File: src/rtl/minesweeper_pkg.sv
// Shared constants for the minesweeper board: grid geometry, cursor start square,
// game condition encoding and the button index map used by the cursor front end.
package minesweeper_pkg;

    localparam int GRID_DIM = 16;
    localparam int ADDR_W   = 8;
    localparam int COORD_W  = 4;

    localparam logic [COORD_W-1:0] START_X = 4'd8;
    localparam logic [COORD_W-1:0] START_Y = 4'd8;

    typedef enum logic [1:0] {
        COND_PLAY = 2'b00,
        COND_WIN  = 2'b01,
        COND_LOSE = 2'b10
    } cond_e;

    // Button slots; directions come first so they can share the repeat-enable test.
    localparam int BTN_UP    = 0;
    localparam int BTN_DOWN  = 1;
    localparam int BTN_LEFT  = 2;
    localparam int BTN_RIGHT = 3;
    localparam int BTN_SEL   = 4;
    localparam int BTN_FLAG  = 5;
    localparam int NUM_DIR   = 4;
    localparam int NUM_BTNS  = 6;

    // One step along an axis; opposite requests cancel, 4-bit arithmetic wraps the board edge.
    function automatic logic [COORD_W-1:0] step_coord(input logic [COORD_W-1:0] c,
                                                      input logic inc,
                                                      input logic dec);
        logic [COORD_W-1:0] r;
        r = c;
        if (inc && !dec) r = c + COORD_W'(1);
        if (dec && !inc) r = c - COORD_W'(1);
        return r;
    endfunction

endpackage

File: src/rtl/cursor_ctrl_btn_debounce.sv
// One raw button: 2-FF synchroniser, counter debouncer, press-edge event and,
// for direction buttons, a hold-to-repeat timer that restarts on every press.
module btn_debounce #(
    parameter int DEBOUNCE_CYCLES = 250000,
    parameter int REPEAT_DELAY    = 25000000,
    parameter int REPEAT_RATE     = 5000000,
    parameter bit REPEAT_EN       = 1'b0
) (
    input  logic clk,
    input  logic rst,
    input  logic btn,
    output logic press,
    output logic rpt
);
    localparam int DB_W   = $clog2(DEBOUNCE_CYCLES);
    localparam int RP_MAX = (REPEAT_DELAY > REPEAT_RATE) ? REPEAT_DELAY : REPEAT_RATE;
    localparam int RP_W   = $clog2(RP_MAX + 1);

    logic            sync_p0;
    logic            sync_p1;
    logic            stable;
    logic            stable_d;
    logic [DB_W-1:0] db_cnt;
    logic [RP_W-1:0] rpt_cnt;
    logic [RP_W-1:0] rpt_target;
    logic            rpt_first;

    // stage p0/p1: metastability guard for the asynchronous pin
    always_ff @(posedge clk) begin
        if (rst) begin
            sync_p0 <= 1'b0;
            sync_p1 <= 1'b0;
        end else begin
            sync_p0 <= btn;
            sync_p1 <= sync_p0;
        end
    end

    // stable follows the synchronised level only after it has disagreed for DEBOUNCE_CYCLES in a row
    always_ff @(posedge clk) begin
        if (rst) begin
            stable   <= 1'b0;
            stable_d <= 1'b0;
            db_cnt   <= '0;
        end else begin
            stable_d <= stable;
            if (sync_p1 == stable) begin
                db_cnt <= '0;
            end else if (db_cnt == DB_W'(DEBOUNCE_CYCLES - 1)) begin
                stable <= sync_p1;
                db_cnt <= '0;
            end else begin
                db_cnt <= db_cnt + DB_W'(1);
            end
        end
    end

    assign press      = stable & ~stable_d;
    assign rpt_target = rpt_first ? RP_W'(REPEAT_DELAY) : RP_W'(REPEAT_RATE);
    assign rpt        = REPEAT_EN && stable && !press && (rpt_cnt == rpt_target);

    // rpt_cnt holds the cycles elapsed since the press or the previous repeat
    always_ff @(posedge clk) begin
        if (rst || !REPEAT_EN || !stable) begin
            rpt_cnt   <= '0;
            rpt_first <= 1'b1;
        end else if (press || rpt) begin
            rpt_cnt   <= RP_W'(1);
            rpt_first <= press;
        end else begin
            rpt_cnt <= rpt_cnt + RP_W'(1);
        end
    end

endmodule

File: src/rtl/cursor_ctrl.sv
// Board cursor front end: six debounced buttons drive a wrapping 16x16 cursor
// and one-cycle reveal/flag pulses for play_state.
module cursor_ctrl
    import minesweeper_pkg::*;
#(
    parameter int DEBOUNCE_CYCLES = 250000,
    parameter int REPEAT_DELAY    = 25000000,
    parameter int REPEAT_RATE     = 5000000
) (
    input  logic                clk,
    input  logic                rst,
    input  logic                enable,
    input  logic                btn_up,
    input  logic                btn_down,
    input  logic                btn_left,
    input  logic                btn_right,
    input  logic                btn_sel,
    input  logic                btn_flag,
    output logic [COORD_W-1:0]  cursor_x,
    output logic [COORD_W-1:0]  cursor_y,
    output logic [ADDR_W-1:0]   cursor_addr,
    output logic                sel_sqr,
    output logic                place_flag
);
    logic [NUM_BTNS-1:0] btn_raw;
    logic [NUM_BTNS-1:0] press;
    logic [NUM_BTNS-1:0] rpt;
    logic [NUM_BTNS-1:0] ev;
    logic                enable_d;
    logic                enable_rise;
    logic [COORD_W-1:0]  x_nxt;
    logic [COORD_W-1:0]  y_nxt;
    logic                sel_nxt;
    logic                flag_nxt;

    assign btn_raw = {btn_flag, btn_sel, btn_right, btn_left, btn_down, btn_up};

    for (genvar i = 0; i < NUM_BTNS; i++) begin : g_btn
        btn_debounce #(
            .DEBOUNCE_CYCLES (DEBOUNCE_CYCLES),
            .REPEAT_DELAY    (REPEAT_DELAY),
            .REPEAT_RATE     (REPEAT_RATE),
            .REPEAT_EN       (i < NUM_DIR)
        ) u_btn (
            .clk   (clk),
            .rst   (rst),
            .btn   (btn_raw[i]),
            .press (press[i]),
            .rpt   (rpt[i])
        );
    end

    assign ev          = press | rpt;
    assign enable_rise = enable & ~enable_d;

    always_comb begin
        x_nxt    = cursor_x;
        y_nxt    = cursor_y;
        sel_nxt  = 1'b0;
        flag_nxt = 1'b0;
        if (enable_rise) begin
            // entering play recentres and swallows whatever event lands on this cycle
            x_nxt = START_X;
            y_nxt = START_Y;
        end else if (enable) begin
            y_nxt    = step_coord(cursor_y, ev[BTN_DOWN], ev[BTN_UP]);
            x_nxt    = step_coord(cursor_x, ev[BTN_RIGHT], ev[BTN_LEFT]);
            sel_nxt  = ev[BTN_SEL];
            flag_nxt = ev[BTN_FLAG] & ~ev[BTN_SEL];
        end
    end

    // output stage: address and pulses share one edge so a pulse always sees the new square
    always_ff @(posedge clk) begin
        if (rst) begin
            cursor_x    <= START_X;
            cursor_y    <= START_Y;
            cursor_addr <= {START_Y, START_X};
            sel_sqr     <= 1'b0;
            place_flag  <= 1'b0;
            enable_d    <= 1'b0;
        end else begin
            cursor_x    <= x_nxt;
            cursor_y    <= y_nxt;
            cursor_addr <= {y_nxt, x_nxt};
            sel_sqr     <= sel_nxt;
            place_flag  <= flag_nxt;
            enable_d    <= enable;
        end
    end

endmodule

File: config.mk
export PLATFORM = asap7
export DESIGN_NAME = cursor_ctrl
export DESIGN_NICKNAME = d
export VERILOG_FILES = /design/src/rtl/minesweeper_pkg.sv /design/src/rtl/cursor_ctrl_btn_debounce.sv /design/src/rtl/cursor_ctrl.sv
export SDC_FILE = /design/constraint.sdc
export NUM_CORES = 1
export LEC_CHECK = 0
export BUFFER_PORTS_ARGS = -buffer_cell BUFx2_ASAP7_75t_R
export CORE_ASPECT_RATIO = 0.75
export CORE_MARGIN = 1.2
export CORE_UTILIZATION = 42
export CORNER = TC
export DETAILED_ROUTE_END_ITERATION = 8
export HOLD_SLACK_MARGIN = 5.0
export PLACE_DENSITY_LB_ADDON = 0.25
export SLEW_MARGIN = 20
export SYNTH_ARGS = -nofsm -noshare
export SYNTH_HDL_FRONTEND = slang
export SYNTH_SLANG_ARGS = --single-unit
File: constraint.sdc
# times in ps, capacitances in fF
create_clock -name clk -period 584 [get_ports clk]
set_clock_uncertainty 15 [all_clocks]
set_input_delay 87.6 -clock clk [delete_from_list [all_inputs] [get_ports clk]]
set_output_delay 87.6 -clock clk [all_outputs]
set_load 5 [all_outputs]
=== Yosys cells after proc, flatten, opt, wreduce, memory -nomap -nowiden ===
Index checks and enable logic that the tools add are counted.

* Register bits: 255
* Word-level logic and storage cells: 167
* Output and inout bits: 18

* Bitwise logic cells: 24
* Mux-type cells: 16
* Reductions and logical operators: 49
* Eq/ne operators: 16
* Add/sub/neg operators: 14

{| class="wikitable"
|+ Operators by type and width
! operator !! number
|-
| $add 18x1->18 const B || 6
|-
| $eq 18x18->1 const B || 6
|-
| $add 25x1->25 const B || 4
|-
| $eq 25x25->1 || 4
|-
| $mux 25 || 4
|-
| $mux 4 || 8
|-
| $reduce_or 3->1 || 7
|-
| $not 1->1 || 15
|-
| $logic_and 1x1->1 || 12
|-
| $logic_not 1->1 || 12
|-
| $reduce_and 2->1 || 6
|-
| $add 4x1->4 const B || 2
|-
| $and 1x1->1 || 8
|-
| $logic_or 1x1->1 || 8
|-
| $reduce_or 2->1 || 4
|-
| $sub 4x1->4 const B || 2
|-
| $eq 1x1->1 || 6
|-
| $or 6x4->6 || 1
|-
| $mux 1 || 4
|}

=== Depth between registers and ports, before layout ===
Gate-level depths: netlist of the first run.

* Depth after elaboration: 12
* Depth in mapped cells: 9
* Mapped depth without buffers: 8

=== Cells and area by module ===
A second synthesis of the first run with hierarchy kept.

* Cells, all modules: 1,237
* Area, all modules: 168.399 µm²

{| class="wikitable"
|+ Modules (own cells, without submodules)
! module !! area each (µm²) !! instances !! cells an instance
|-
| btn_debounce at g_btn[0].u_btn ... || 30.676 || 4 || 223
|-
| btn_debounce at g_btn[4].u_btn ... || 15.776 || 2 || 113
|-
| cursor_ctrl || 14.143 || 1 || 119
|}

=== Worst setup path after synthesis of the first run ===
No wires, ideal clock.

* Path kind: flip-flop to flip-flop
* Start point: reg g_btn[1].u_btn.rpt_cnt[1]
* End point: reg g_btn[1].u_btn.rpt_cnt[24]
* Period minus slack after synthesis: 458.9 ps
* Data required time: 551.7 ps
* Cell stages (with the launch flop): 9
* Setup time: 17.3 ps
* Slack: 125.1 ps
* Arrival: 426.6 ps
* Cell sequence: DFFHQNx1 > OR5x1 > OR4x1 > OR4x1 > OR3x1 > OR4x1 > OR4x1 > XOR2x2 > AND2x2

* Longest elaborated chain between the ends: 4
* Elaborated cells on any way between the ends: 5

{| class="wikitable"
|+ RTL lines
! item !! line !! source
|-
| start, declared || cursor_ctrl_btn_debounce.sv:24 || <nowiki>logic [RP_W-1:0] rpt_cnt;</nowiki>
|-
| start signal, assigned || cursor_ctrl_btn_debounce.sv:71 || <nowiki>rpt_cnt <= rpt_cnt + RP_W'(1);</nowiki>
|-
| branches (longest 4 deep; another with $add 25x1->25) || -- ||
|}

Parallel ways; which one is timed is not known.
A chain may end at the register's enable or synchronous reset.

=== Final worst setup path of the first run ===
* Start point: reg g_btn[0].u_btn.rpt_cnt[0]
* End point: reg g_btn[0].u_btn.rpt_cnt[24]

* Longest elaborated chain between the ends: 4
* Elaborated cells on any way between the ends: 5

{| class="wikitable"
|+ RTL lines
! item !! line
|-
| start, declared || cursor_ctrl_btn_debounce.sv:24
|-
| start signal, assigned || cursor_ctrl_btn_debounce.sv:71
|-
| branches (longest 4 deep; another with $add 25x1->25) || --
|}

Parallel ways; which one is timed is not known.

==> flow_summary_export.csv, run 1 <==
group,metric,value,unit
finish,area_growth,5.759,%
synthesis,synth_area,153.4,µm²
grt,grt_pass1_wl,3746,µm
floorplan,initial_core_util,43.09,%
clock_tree,cts_resized,0,
placement,dp_slack,102.9,ps
setup_path,worst_setup_path_start_kind,"flip-flop",
timing,rsz0062_at_grt,"no",
placement,dpl-instance-area,156.5,µm²
grt,track_usage,5.725,%
synthesis,synth_nets,1139,
routing,drtPass1Iterations,4,
power_and_ir_drop,power.switching,178.1,µW
floorplan,die-area,463.7,µm²
routing,ant_nets,0,
finish,fin_nets,1152,
placement,port_buffers,26,
synthesis,seq_area_frac_synth,46.95,%
power_and_ir_drop,p_comb_share,1.0,%
power_and_ir_drop,ir_drop,2780,µV
floorplan,rows,60,
min_path,hold_path_class,"in -> reg",
synthesis,yosys-top-cells-area,"DFFHQNx1 (47%), AND3x1 (10%), NAND2x1 (9.5%)",
routing,drc,0,
synthesis,yosys.area.top_type,"DFFHQNx1",
setup_path,cp_data_arrival_time,532,ps
power_and_ir_drop,p_seq_share,57.7,%
timing,fin_crit,479.0,ps
finish,antennaDiodeCount,0,
finish,instances_no_fill,1271,
placement,gp_congestion,0.5317,
synthesis,syn_area_per_cell,0.1358,µm²
clock_tree,cts_root_buf,"BUFx8",
setup_path,crit_type,"reg -> reg",
power_and_ir_drop,power.density,5387,mW/mm²
timing,worst_slew_pin_slew,163.7,ps
synthesis,ys_top_cells_by_count,"DFFHQNx1 (247), AND3x1 (181), NAND2x1 (167), OR3x1 (85), OR2x2 (72)",
grt,grt.overflow.total,0,
timing,slew_viol_final,0,
clock_tree,cts.clk_slew.worst_paths,18,ps
timing,relSlewSlack,48.85,%
grt,grt_pass1_vias,8320,
clock_tree,cts.htree.levels,1,
timing,finalSetupViolations,0,
routing,post_drt_wl_per_cell,1.743,µm
setup_path,r2r_slack,105,ps
clock_tree,worstSkewPairLatency,82,ps
finish,design_area,162.2,µm²
clock_tree,clock_sinks,247,
grt,grt_max_degree,26,
floorplan,die_h,18.95,µm
finish,drive_above_1_share,20.68,%
synthesis,ys_warn_count,1,
routing,routed_via_density,7.238,
timing,hold_viol_final,0,
floorplan,coreArea,356.0,µm²
finish,nFillCells,1640,
timing,setup_slack,105.0,ps
clock_tree,clock_path_buffers,3,
power_and_ir_drop,p_int,695.7,µW
synthesis,synth_cell_types,29,
run,drv_cap,0,
synthesis,synth-main-ff-cell,"DFFHQNx1",
power_and_ir_drop,leakagePower,0.1480,µW
routing,vias,9200,
setup_path,end_kind,"flip-flop",
synthesis,ys_seq_elements,247,
synthesis,synth_top_area_share,46.95,%
synthesis,yosysMostFrequentCell,"DFFHQNx1",
clock_tree,cts_tree,"done",
routing,wirelength,2215,µm
floorplan,fp.dieW,24.47,µm
timing,tns,0,ps
status,status,"complete, no violations",
timing,finalCritPeriodShare,82.01,%
power_and_ir_drop,clkPwrFrac,41.3,%
setup_path,cp_max_fo,7,
placement,dpl.cell_count,1244,
clock_tree,numCtsBuffers,15,
timing,max_clock_freq,2088,MHz
synthesis,synthCells,1130,
placement,dp_hpwl,1545,µm
routing,initialDrtViolationCount,276,
synthesis,synthArstFlopShare,0,%
floorplan,num_io_pins,27,
power_and_ir_drop,swShare,20.38,%
timing,hold_ws,6.068,ps
setup_path,required,637,ps
[cell type report]
type                    instances  area, µm²  area share, %
well taps                     120      3.499          2.157
flip-flops and latches        247      72.03          44.39
repair buffers                 29      2.129          1.312
multi-input cells             788      76.27          47.01
inverters                      62      2.712          1.671
clock buffers                  22      5.278          3.253
clock inverters                 3     0.3353         0.2067
[state kept, by name (all words and copies together), names as in the netlist, 3 cells and up]
| name | count |
|---|---|
| cursor_x | 3 |
| g_btn.u_btn.db_cnt | 108 |
| g_btn.u_btn.sync_p0 | 6 |
| g_btn.u_btn.stable_d | 6 |
| g_btn.u_btn.rpt_cnt | 100 |
| g_btn.u_btn.stable | 6 |
| cursor_y | 4 |
| g_btn.u_btn.rpt_first | 4 |
| g_btn.u_btn.sync_p1 | 6 |
[per-stage QoR]
stage	power, µW	util (%)
detailed placement	530.3	43.95
global route	893.8	45.57
finish	873.9	45.57
global placement	530.2	43.95
CTS	881.6	45.53
floorplan	528.4	-
[cell families after synthesis]
kind of cell              count (synthesis)  share of synthesized area (%)
and+or+nand+nor                         677                          40.14
AOI/OAI and AO/OA                        72                          5.484
buffers and inverters                    95                          3.336
DFF                                     247                          46.95
xor gates and xnor gates                 39                          4.087
[worst max-delay path: stages, from the launching register on]
cell	delay, ps
DFFHQNx1	71
OR5x1	65
OR5x1	66
OR5x1	74
OR3x1	50
OR4x1	53
NOR2x1	22
XNOR2x1	24
AND2x2	22
[routing by layer]
| metal | global-route usage, % | wire length, µm | vias up |
|---|---|---|---|
| M1 | - | - | 3910 |
| M2 | 16.08 | 1110 | 4975 |
| M3 | 9.939 | 932 | 276 |
| M4 | 1.098 | 115 | 39 |
| M5 | 1.079 | 56 | 0 |
| M6 | 0 | 0 | 0 |
| M7 | 0 | 0 | - |
[power by group through the flow]
| stage | registers (µW) | clock network, µW | logic, µW |
|---|---|---|---|
| 6_report | 504 | 361 | 9.02 |
| 5_1_grt | 503 | 381 | 9.66 |
| 4_1_cts | 505 | 368 | 9.02 |
| 3_5_place_dp | 521 | 0 | 8.99 |
| 3_3_place_gp | 521 | 0 | 8.97 |
| 2_1_floorplan | 521 | 0 | 7.26 |
[cells in the final DEF, fill, tap and decap left out, types with 2 or more instances in the layout]
master    instances
BUFx2            30
OA211x2          12
AO21x1            7
DFFHQNx1        247
BUFx16f          12
OAI21x1          25
AND4x1           22
INVx1            62
NAND2x1         167
AND3x1          181
AO32x1            5
BUFx4f            3
OR5x1            23
BUFx10            2
AOI21x1           7
AND5x1           12
NOR2x1           27
AOI211x1          2
NOR3x1            7
OR2x2            72
OA21x2           10
XOR2x2           31
OR3x1            85
XNOR2x2           7
OR4x1            30
AND2x2           50
BUFx8             3
[path summary, 6_finish.rpt]
kind / depth (start not counted) / from / endpoint
max reg2reg: 8 / g_btn[0].u_btn.rpt_cnt[0] / g_btn[0].u_btn.rpt_cnt[24]
min: 2 / btn_sel / g_btn[4].u_btn.sync_p0
min reg2reg: 1 / g_btn[1].u_btn.sync_p0 / g_btn[1].u_btn.sync_p1
max: 8 / g_btn[0].u_btn.rpt_cnt[0] / g_btn[0].u_btn.rpt_cnt[24]
[timing repair]
item                                    CTS  global route
endpoints found under the setup margin    0             0
hold buffers                              0             2
hold endpoints to repair                  0             2
setup buffers                             0             0
(Power assumes the default switching activity.)
==> run 2: changes to the inputs <==
ABC_AREA = 1   (was not set)
clock period = 490 ps   (was 584 ps; I/O delays follow)
==> run 2 against run 1 <==
First-iteration DRC count down 11%. Clock power up 20%. Total power up 20%. Register-to-register slack better by 30 ps. Non-clock buffer count up 5. Setup slack better by 30 ps. Cell count up 30%. Global-route usage up 0.083 points. Synthesized cell count up 32%. Routed wire length up 18%. Clock-buffer cell count down 1. Critical path type unchanged.
==> flow_summary_export.csv, run 2 <==
group,metric,value,unit
status,status,"complete, no violations",
setup_path,crit_type,"reg -> reg",
clock_tree,clock_sinks,247,
finish,design_area,190.8,µm²
clock_tree,cts.clk_slew.worst_paths,18,ps
power_and_ir_drop,leakagePower,0.1699,µW
setup_path,worst_setup_path_start_kind,"flip-flop",
synthesis,synth_nets,1505,
power_and_ir_drop,swShare,21.02,%
grt,grt.overflow.total,0,
routing,drc,0,
clock_tree,cts_tree,"done",
floorplan,initial_core_util,42.58,%
timing,max_clock_freq,2815,MHz
timing,slew_viol_final,0,
synthesis,syn_area_per_cell,0.1213,µm²
setup_path,slowest_delay,72,ps
setup_path,crit_start,"g_btn[1].u_btn.stable",
setup_path,crit_buf_inv,2,
power_and_ir_drop,p_seq_share,57.2,%
placement,gp_congestion,0.5304,
finish,fin_nets,1526,
power_and_ir_drop,power.density,5505,mW/mm²
synthesis,yosysMostFrequentCell,"DFFHQNx1",
synthesis,synth_cell_types,38,
synthesis,seq_area_frac_synth,39.68,%
setup_path,cp_data_arrival_time,410,ps
clock_tree,worstSkewPairLatency,85,ps
synthesis,yosys-top-cells-area,"DFFHQNx1 (40%), NAND2x1 (9.1%), NOR2x1 (8.2%)",
power_and_ir_drop,power.switching,220.8,µW
power_and_ir_drop,p_comb_share,1.3,%
setup_path,rr_startpoint,"g_btn[1].u_btn.stable",
power_and_ir_drop,clkPwrFrac,41.5,%
synthesis,synthCells,1496,
setup_path,worstRegToRegCells,11,
setup_path,cp_max_fo,15,
floorplan,num_io_pins,27,
timing,relSlewSlack,52.52,%
placement,dp_hpwl,1946,µm
grt,grt_max_degree,24,
routing,vias,10880,
timing,finalSetupViolations,0,
finish,layout_commonest_cell,"DFFHQNx1",
setup_path,slowest_stage,"DFFHQNx1",
setup_path,critical-path-top-delay-family,"simple AND/OR/NAND/NOR gates",
finish,top_register,"g_btn.u_btn.db_cnt",
synthesis,ys_warn_count,1,
finish,layout_common_cells,"DFFHQNx1 (247), INVx1 (236), NAND2x1 (188)",
routing,post_drt_wl_per_cell,1.572,µm
timing,worst_slew_pin_slew,151.9,ps
placement,port_buffers,26,
timing,finalCritPeriodShare,72.49,%
synthesis,yosys.area.top_type,"DFFHQNx1",
synthesis,ys_seq_elements,247,
timing,rsz0062_at_grt,"no",
routing,ant_nets,0,
placement,dpl-instance-area,184.6,µm²
routing,drtPass1Iterations,4,
timing,hold_viol_final,0,
clock_tree,numCtsBuffers,15,
power_and_ir_drop,ir_drop,3090,µV
setup_path,end_kind,"flip-flop",
finish,largestRegisters,"g_btn.u_btn.db_cnt x108, g_btn.u_btn.rpt_cnt x100",
placement,dp_slack,130.2,ps
run,drv_cap,0,
min_path,hold_path_class,"in -> reg",
synthesis,synth_area,181.5,µm²
synthesis,ys_top_cells_by_count,"DFFHQNx1 (247), INVx1 (236), NAND2x1 (188), NOR2x1 (170), AND3x1 (160)",
synthesis,synth-main-ff-cell,"DFFHQNx1",
setup_path,required,545,ps
floorplan,die-area,538.8,µm²
power_and_ir_drop,total_power,1050,µW
setup_path,path_depth,11,
timing,fin_crit,355.2,ps
power_and_ir_drop,p_int,829.2,µW
synthesis,synthArstFlopShare,0,%
setup_path,cp_cell_sequence,"INVx2 > NAND2x1 > NOR2x1 > NAND2x1 > NOR2x1 > NAND2x1 > OAI21x1 > NOR2x2 > INVx3 > AO21x1 > AOI21x1",
clock_tree,cts_resized,0,
clock_tree,clock_path_buffers,3,
clock_tree,cts.htree.levels,1,
timing,hold_ws,13.55,ps
floorplan,rows,66,
setup_path,r2r_end,"g_btn[1].u_btn.rpt_cnt[19]",
finish,largest_reg_flops,108,
floorplan,coreArea,426.3,µm²
timing,setup_slack,134.8,ps
setup_path,critPathCapture,"g_btn[1].u_btn.rpt_cnt[19]",
grt,track_usage,5.808,%
setup_path,r2r_slack,135,ps
routing,wirelength,2604,µm
setup_path,cp_common_cell,"NAND2x1",
synthesis,synth_top_area_share,39.68,%
floorplan,die_h,20.40,µm
grt,grt_pass1_vias,10050,
routing,routed_via_density,6.566,
timing,tns,0,ps
routing,initialDrtViolationCount,245,
finish,area_growth,5.093,%
finish,antennaDiodeCount,0,
grt,grt_pass1_wl,4376,µm
floorplan,fp.dieW,26.41,µm
clock_tree,cts_root_buf,"BUFx8",
finish,drive_above_1_share,16.46,%
## run 2: cell count changes after synthesis, sizes merged, moves of 19 or more
cell	change
NOR2	+154
OR2	-65
AO21	+46
OR3	-57
NAND2	+30
INV	+193
AND2	+25
NAND3	+29
OR5	-23
OR4	-21
OA21	+34
AOI21	+58
OAI21	+19
## run 2: worst min-delay path: stages
cell and delay, ps:
BUFx2 15, BUFx2 18, AND2x2 19
## run 2: worst min-delay path by stage
stage / slack [ps] / cells after the start / startpoint / to
floorplan: 34 / 1 / g_btn[0].u_btn.sync_p0 / g_btn[0].u_btn.sync_p1
global placement: 34 / 1 / g_btn[3].u_btn.sync_p0 / g_btn[3].u_btn.sync_p1
detailed placement: 34 / 1 / g_btn[3].u_btn.sync_p0 / g_btn[3].u_btn.sync_p1
CTS: 9 / 4 / enable / cursor_addr[3]
global route: 8 / 3 / btn_up / g_btn[0].u_btn.sync_p0
finish: 14 / 3 / btn_up / g_btn[0].u_btn.sync_p0
## run 2: metal layers
layer	wire, µm	GRT usage, %	vias up
M1	-	-	4788
M2	1316	15.57	5828
M4	115	1.208	40
M6	0	0	0
M5	47	0.7781	0
M3	1125	10.71	224
M7	0	0	-
## run 2: cell type report
class / count / area [µm²]
inverters: 255 / 11.55
clock inverters: 4 / 0.4228
multi-input cells: 964 / 95.22
clock buffers: 21 / 5.205
well taps: 132 / 3.849
flip-flops and latches: 247 / 72.03
fillers: 2076 / 235.5
repair buffers: 34 / 2.493
## run 2: logic make-up after synthesis
logic type / count (synthesis) / share of synthesized area (%)
AO/OA/AOI/OAI: 211 / 12.47
XOR/XNOR: 18 / 1.598
buffers and inverters: 285 / 7.863
flip-flops: 247 / 39.68
AND/OR/NAND/NOR: 735 / 38.39
## run 2: power by group through the flow
| stage | clock [µW] | combinational, µW | sequential (µW) |
|---|---|---|---|
| 2_1_floorplan | 0 | 10.9 | 621 |
| 3_3_place_gp | 0 | 13.2 | 621 |
| 3_5_place_dp | 0 | 13.3 | 621 |
| 4_1_cts | 447 | 14.2 | 601 |
| 5_1_grt | 462 | 14.8 | 599 |
| 6_report | 435 | 13.9 | 601 |
## run 2: metrics by stage
step | utilization, % | cells
after floorplan | - | 1496
after global placement | 43.31 | 1625
after detailed placement | 43.31 | 1625
after CTS | 44.75 | 1657
after global routing | 44.75 | 1657
final | 44.75 | 1657
## run 2: timing repair
| item | in CTS | in global routing |
|---|---|---|
| endpoints found under the setup margin | 0 | 0 |
| hold endpoints to repair | 7 | 0 |
| hold buffers | 7 | 0 |
| setup buffers | 0 | 0 |
==> run 3: changes to the inputs <==
clock period = 300 ps   (was 490 ps; I/O delays follow)
==> run 3 against run 2 <==
The run now ends with setup timing unresolved. Clock power up 69%. Combinational power grew 110%. Setup slack got worse by 140 ps. Routed wire length up 8.8%. Non-clock buffer count increased by 209. First-iteration DRC count shrank 40%. Global-route usage grew 0.48 points. Sequential share of layout area is 3.8 points lower. Register-to-register slack worse by 140 ps. Die area unchanged. Highest routed layer unchanged.
==> flow_summary_export.csv, run 3 (synthesized netlist as in run 2, its figures left out) <==
group,metric,value,unit
floorplan,initial_core_util,42.58,%
routing,post_drt_wl_per_cell,1.517,µm
finish,fin_nets,1736,
finish,top_register,"g_btn.u_btn.db_cnt",
clock_tree,clock_path_buffers,3,
finish,largestRegisters,"g_btn.u_btn.db_cnt x108, g_btn.u_btn.rpt_cnt x100",
power_and_ir_drop,clkPwrFrac,42.1,%
floorplan,rows,66,
power_and_ir_drop,leakagePower,0.2160,µW
finish,layout_commonest_cell,"DFFHQNx1",
timing,finalCritPeriodShare,101.1,%
power_and_ir_drop,p_comb_share,1.7,%
power_and_ir_drop,ir_drop,4112,µV
clock_tree,cts.htree.levels,1,
timing,setup_slack,-3.356,ps
finish,antennaDiodeCount,0,
setup_path,cp_cell_sequence,"NOR2x2 > NAND2x2 > OR4x1 > NOR2x2 > AND4x2 > BUFx3 > NOR2x1 > OA21x2",
grt,grt_pass1_vias,10930,
placement,gp_congestion,0.5559,
setup_path,crit_buf_inv,1,
clock_tree,numCtsBuffers,15,
routing,routed_via_density,6.302,
floorplan,die-area,538.8,µm²
routing,drtPass1Iterations,2,
grt,track_usage,6.286,%
timing,max_clock_freq,3296,MHz
setup_path,crit_type,"reg -> reg",
clock_tree,cts.clk_slew.worst_paths,21,ps
placement,port_buffers,26,
floorplan,coreArea,426.3,µm²
routing,wirelength,2834,µm
finish,drive_above_1_share,28.05,%
setup_path,critical-path-top-delay-family,"simple AND/OR/NAND/NOR gates",
timing,finalSetupViolations,3,
clock_tree,cts_root_buf,"BUFx8",
run,drv_cap,0,
floorplan,die_h,20.40,µm
timing,worst_slew_pin_slew,66.37,ps
setup_path,required,361,ps
grt,grt.overflow.total,0,
setup_path,cp_common_cell,"NOR2x2",
routing,vias,11770,
setup_path,slowest_stage,"DFFHQNx1",
min_path,hold_start,"btn_sel",
finish,layout_common_cells,"DFFHQNx1 (246), INVx1 (230), NAND2x1 (184)",
min_path,hold_path_class,"in -> reg",
timing,relSlewSlack,79.26,%
clock_tree,cts_tree,"done",
setup_path,r2r_end,"g_btn[3].u_btn.rpt_cnt[19]",
power_and_ir_drop,power.density,8213,mW/mm²
grt,grt_max_degree,25,
status,violations,"setup timing",
timing,slew_viol_final,0,
finish,instances_no_fill,1868,
floorplan,fp.dieW,26.41,µm
min_path,min_to,"g_btn[4].u_btn.sync_p0",
power_and_ir_drop,total_power,1742,µW
timing,rsz0062_at_grt,"yes",
timing,fin_crit,303.4,ps
power_and_ir_drop,swShare,21.50,%
power_and_ir_drop,p_seq_share,56.2,%
setup_path,cp_data_arrival_time,364,ps
setup_path,r2r_slack,-3,ps
placement,dpl.cell_count,1779,
setup_path,worstRegToRegCells,8,
power_and_ir_drop,p_int,1368,µW
finish,area_growth,16.87,%
status,status,"finished, violations left",
setup_path,rr_startpoint,"g_btn[3].u_btn.rpt_cnt[0]",
routing,initialDrtViolationCount,147,
grt,grt_pass1_wl,4723,µm
finish,largest_reg_flops,108,
setup_path,cp_max_fo,7,
placement,dp_hpwl,2120,µm
setup_path,worst_setup_path_start_kind,"flip-flop",
setup_path,slowest_delay,65,ps
routing,drc,0,
power_and_ir_drop,power.switching,374.6,µW
clock_tree,worstSkewPairLatency,86,ps
clock_tree,clock_sinks,247,
floorplan,num_io_pins,27,
setup_path,end_kind,"flip-flop",
routing,ant_nets,0,
timing,hold_viol_final,0,
min_path,whs_path_depth,5,
==> run 3: changes by cell type in the layout (fill, tap and decap cells not counted), moves of 4 or more <==
cell | before | now
BUFx2 | 34 | 50
BUFx3 | 1 | 178
INVx1 | 236 | 230
NOR2x2 | 11 | 15
BUFx6f | 0 | 16
NAND2x2 | 9 | 13
AND3x1 | 160 | 156
NOR2x1 | 170 | 166
INVx2 | 13 | 19
AND3x4 | 2 | 7
NAND2x1 | 188 | 184
==> run 3: worst max-delay path by stage <==
stage	end	depth (start not counted)	from
final	g_btn[3].u_btn.rpt_cnt[19]	8	g_btn[3].u_btn.rpt_cnt[0]
after global routing	cursor_y[0]	11	g_btn[1].u_btn.rpt_cnt[9]
after CTS	cursor_y[0]	11	g_btn[1].u_btn.rpt_cnt[9]
after detailed placement	g_btn[5].u_btn.db_cnt[14]	9	g_btn[5].u_btn.db_cnt[0]
after global placement	g_btn[5].u_btn.db_cnt[14]	9	g_btn[5].u_btn.db_cnt[0]
after floorplan	g_btn[0].u_btn.rpt_cnt[13]	12	g_btn[0].u_btn.rpt_cnt[12]
==> run 3: per-stage QoR <==
step | hold slack, ps | utilization, % | cell area (µm²) | TNS (ps) | setup WS [ps]
after floorplan | 31.61 | - | 181.8 | -62.01 | -11.74
after global placement | 34.20 | 46.71 | 199.1 | -20.46 | -5.367
after detailed placement | 34.31 | 46.71 | 199.1 | -67.40 | -8.921
after CTS | 13.45 | 48.75 | 207.8 | -2.069 | -2.069
after global routing | 11.98 | 49.76 | 212.1 | -182.3 | -11.96
final | 13.42 | 49.76 | 212.1 | -5.772 | -3.356
==> run 3: worst register-to-register path, stage by stage, from the launching register on <==
cell and delay [ps]:
DFFHQNx1 65, NOR2x2 20, NAND2x2 13, OR4x1 54
NOR2x2 31, AND4x2 49, BUFx3 22, NOR2x1 9
OA21x2 19
==> run 3: area by class of cell <==
type	count	area, µm²
Fill cell	2150	214.2
Timing Repair inverter	1	0.05832
Sequential cell	247	72.04
Multi-Input combinational cell	964	96.93
Tap cell	132	3.849
Clock buffer	20	5.234
Clock inverter	6	0.8456
Inverter	255	11.71
Timing Repair Buffer	243	21.48
==> run 3: timing repair <==
action | 4_1_cts | 5_1_grt
gates resized for setup | 6 | 23
pin swaps | 10 | 48
cloned | 0 | 1
hold buffers | 23 | 0
endpoints found under the setup margin | 27 | 70
endpoints found under the hold margin | 25 | 0
setup buffers | 7 | 32
==> run 3: routing by layer <==
layer,global-route usage (%),wire length (µm),vias up,share of wire [%]
M6,0,0,0,0
M7,0,0,-,0
M1,-,-,5202,-
M3,12.01,1282,262,45
M5,0.8838,53,0,1.9
M2,16.47,1378,6268,49
M4,1.130,120,41,4.2
==> run 3: power by group through the flow <==
stage,clock [µW],combinational [µW],sequential [µW]
after floorplan,0,17.7,1010
after global placement,0,24.6,1010
after detailed placement,0,24.6,1010
after CTS,748,29.8,981
after global routing,772,31.3,978
final,733,29.6,980
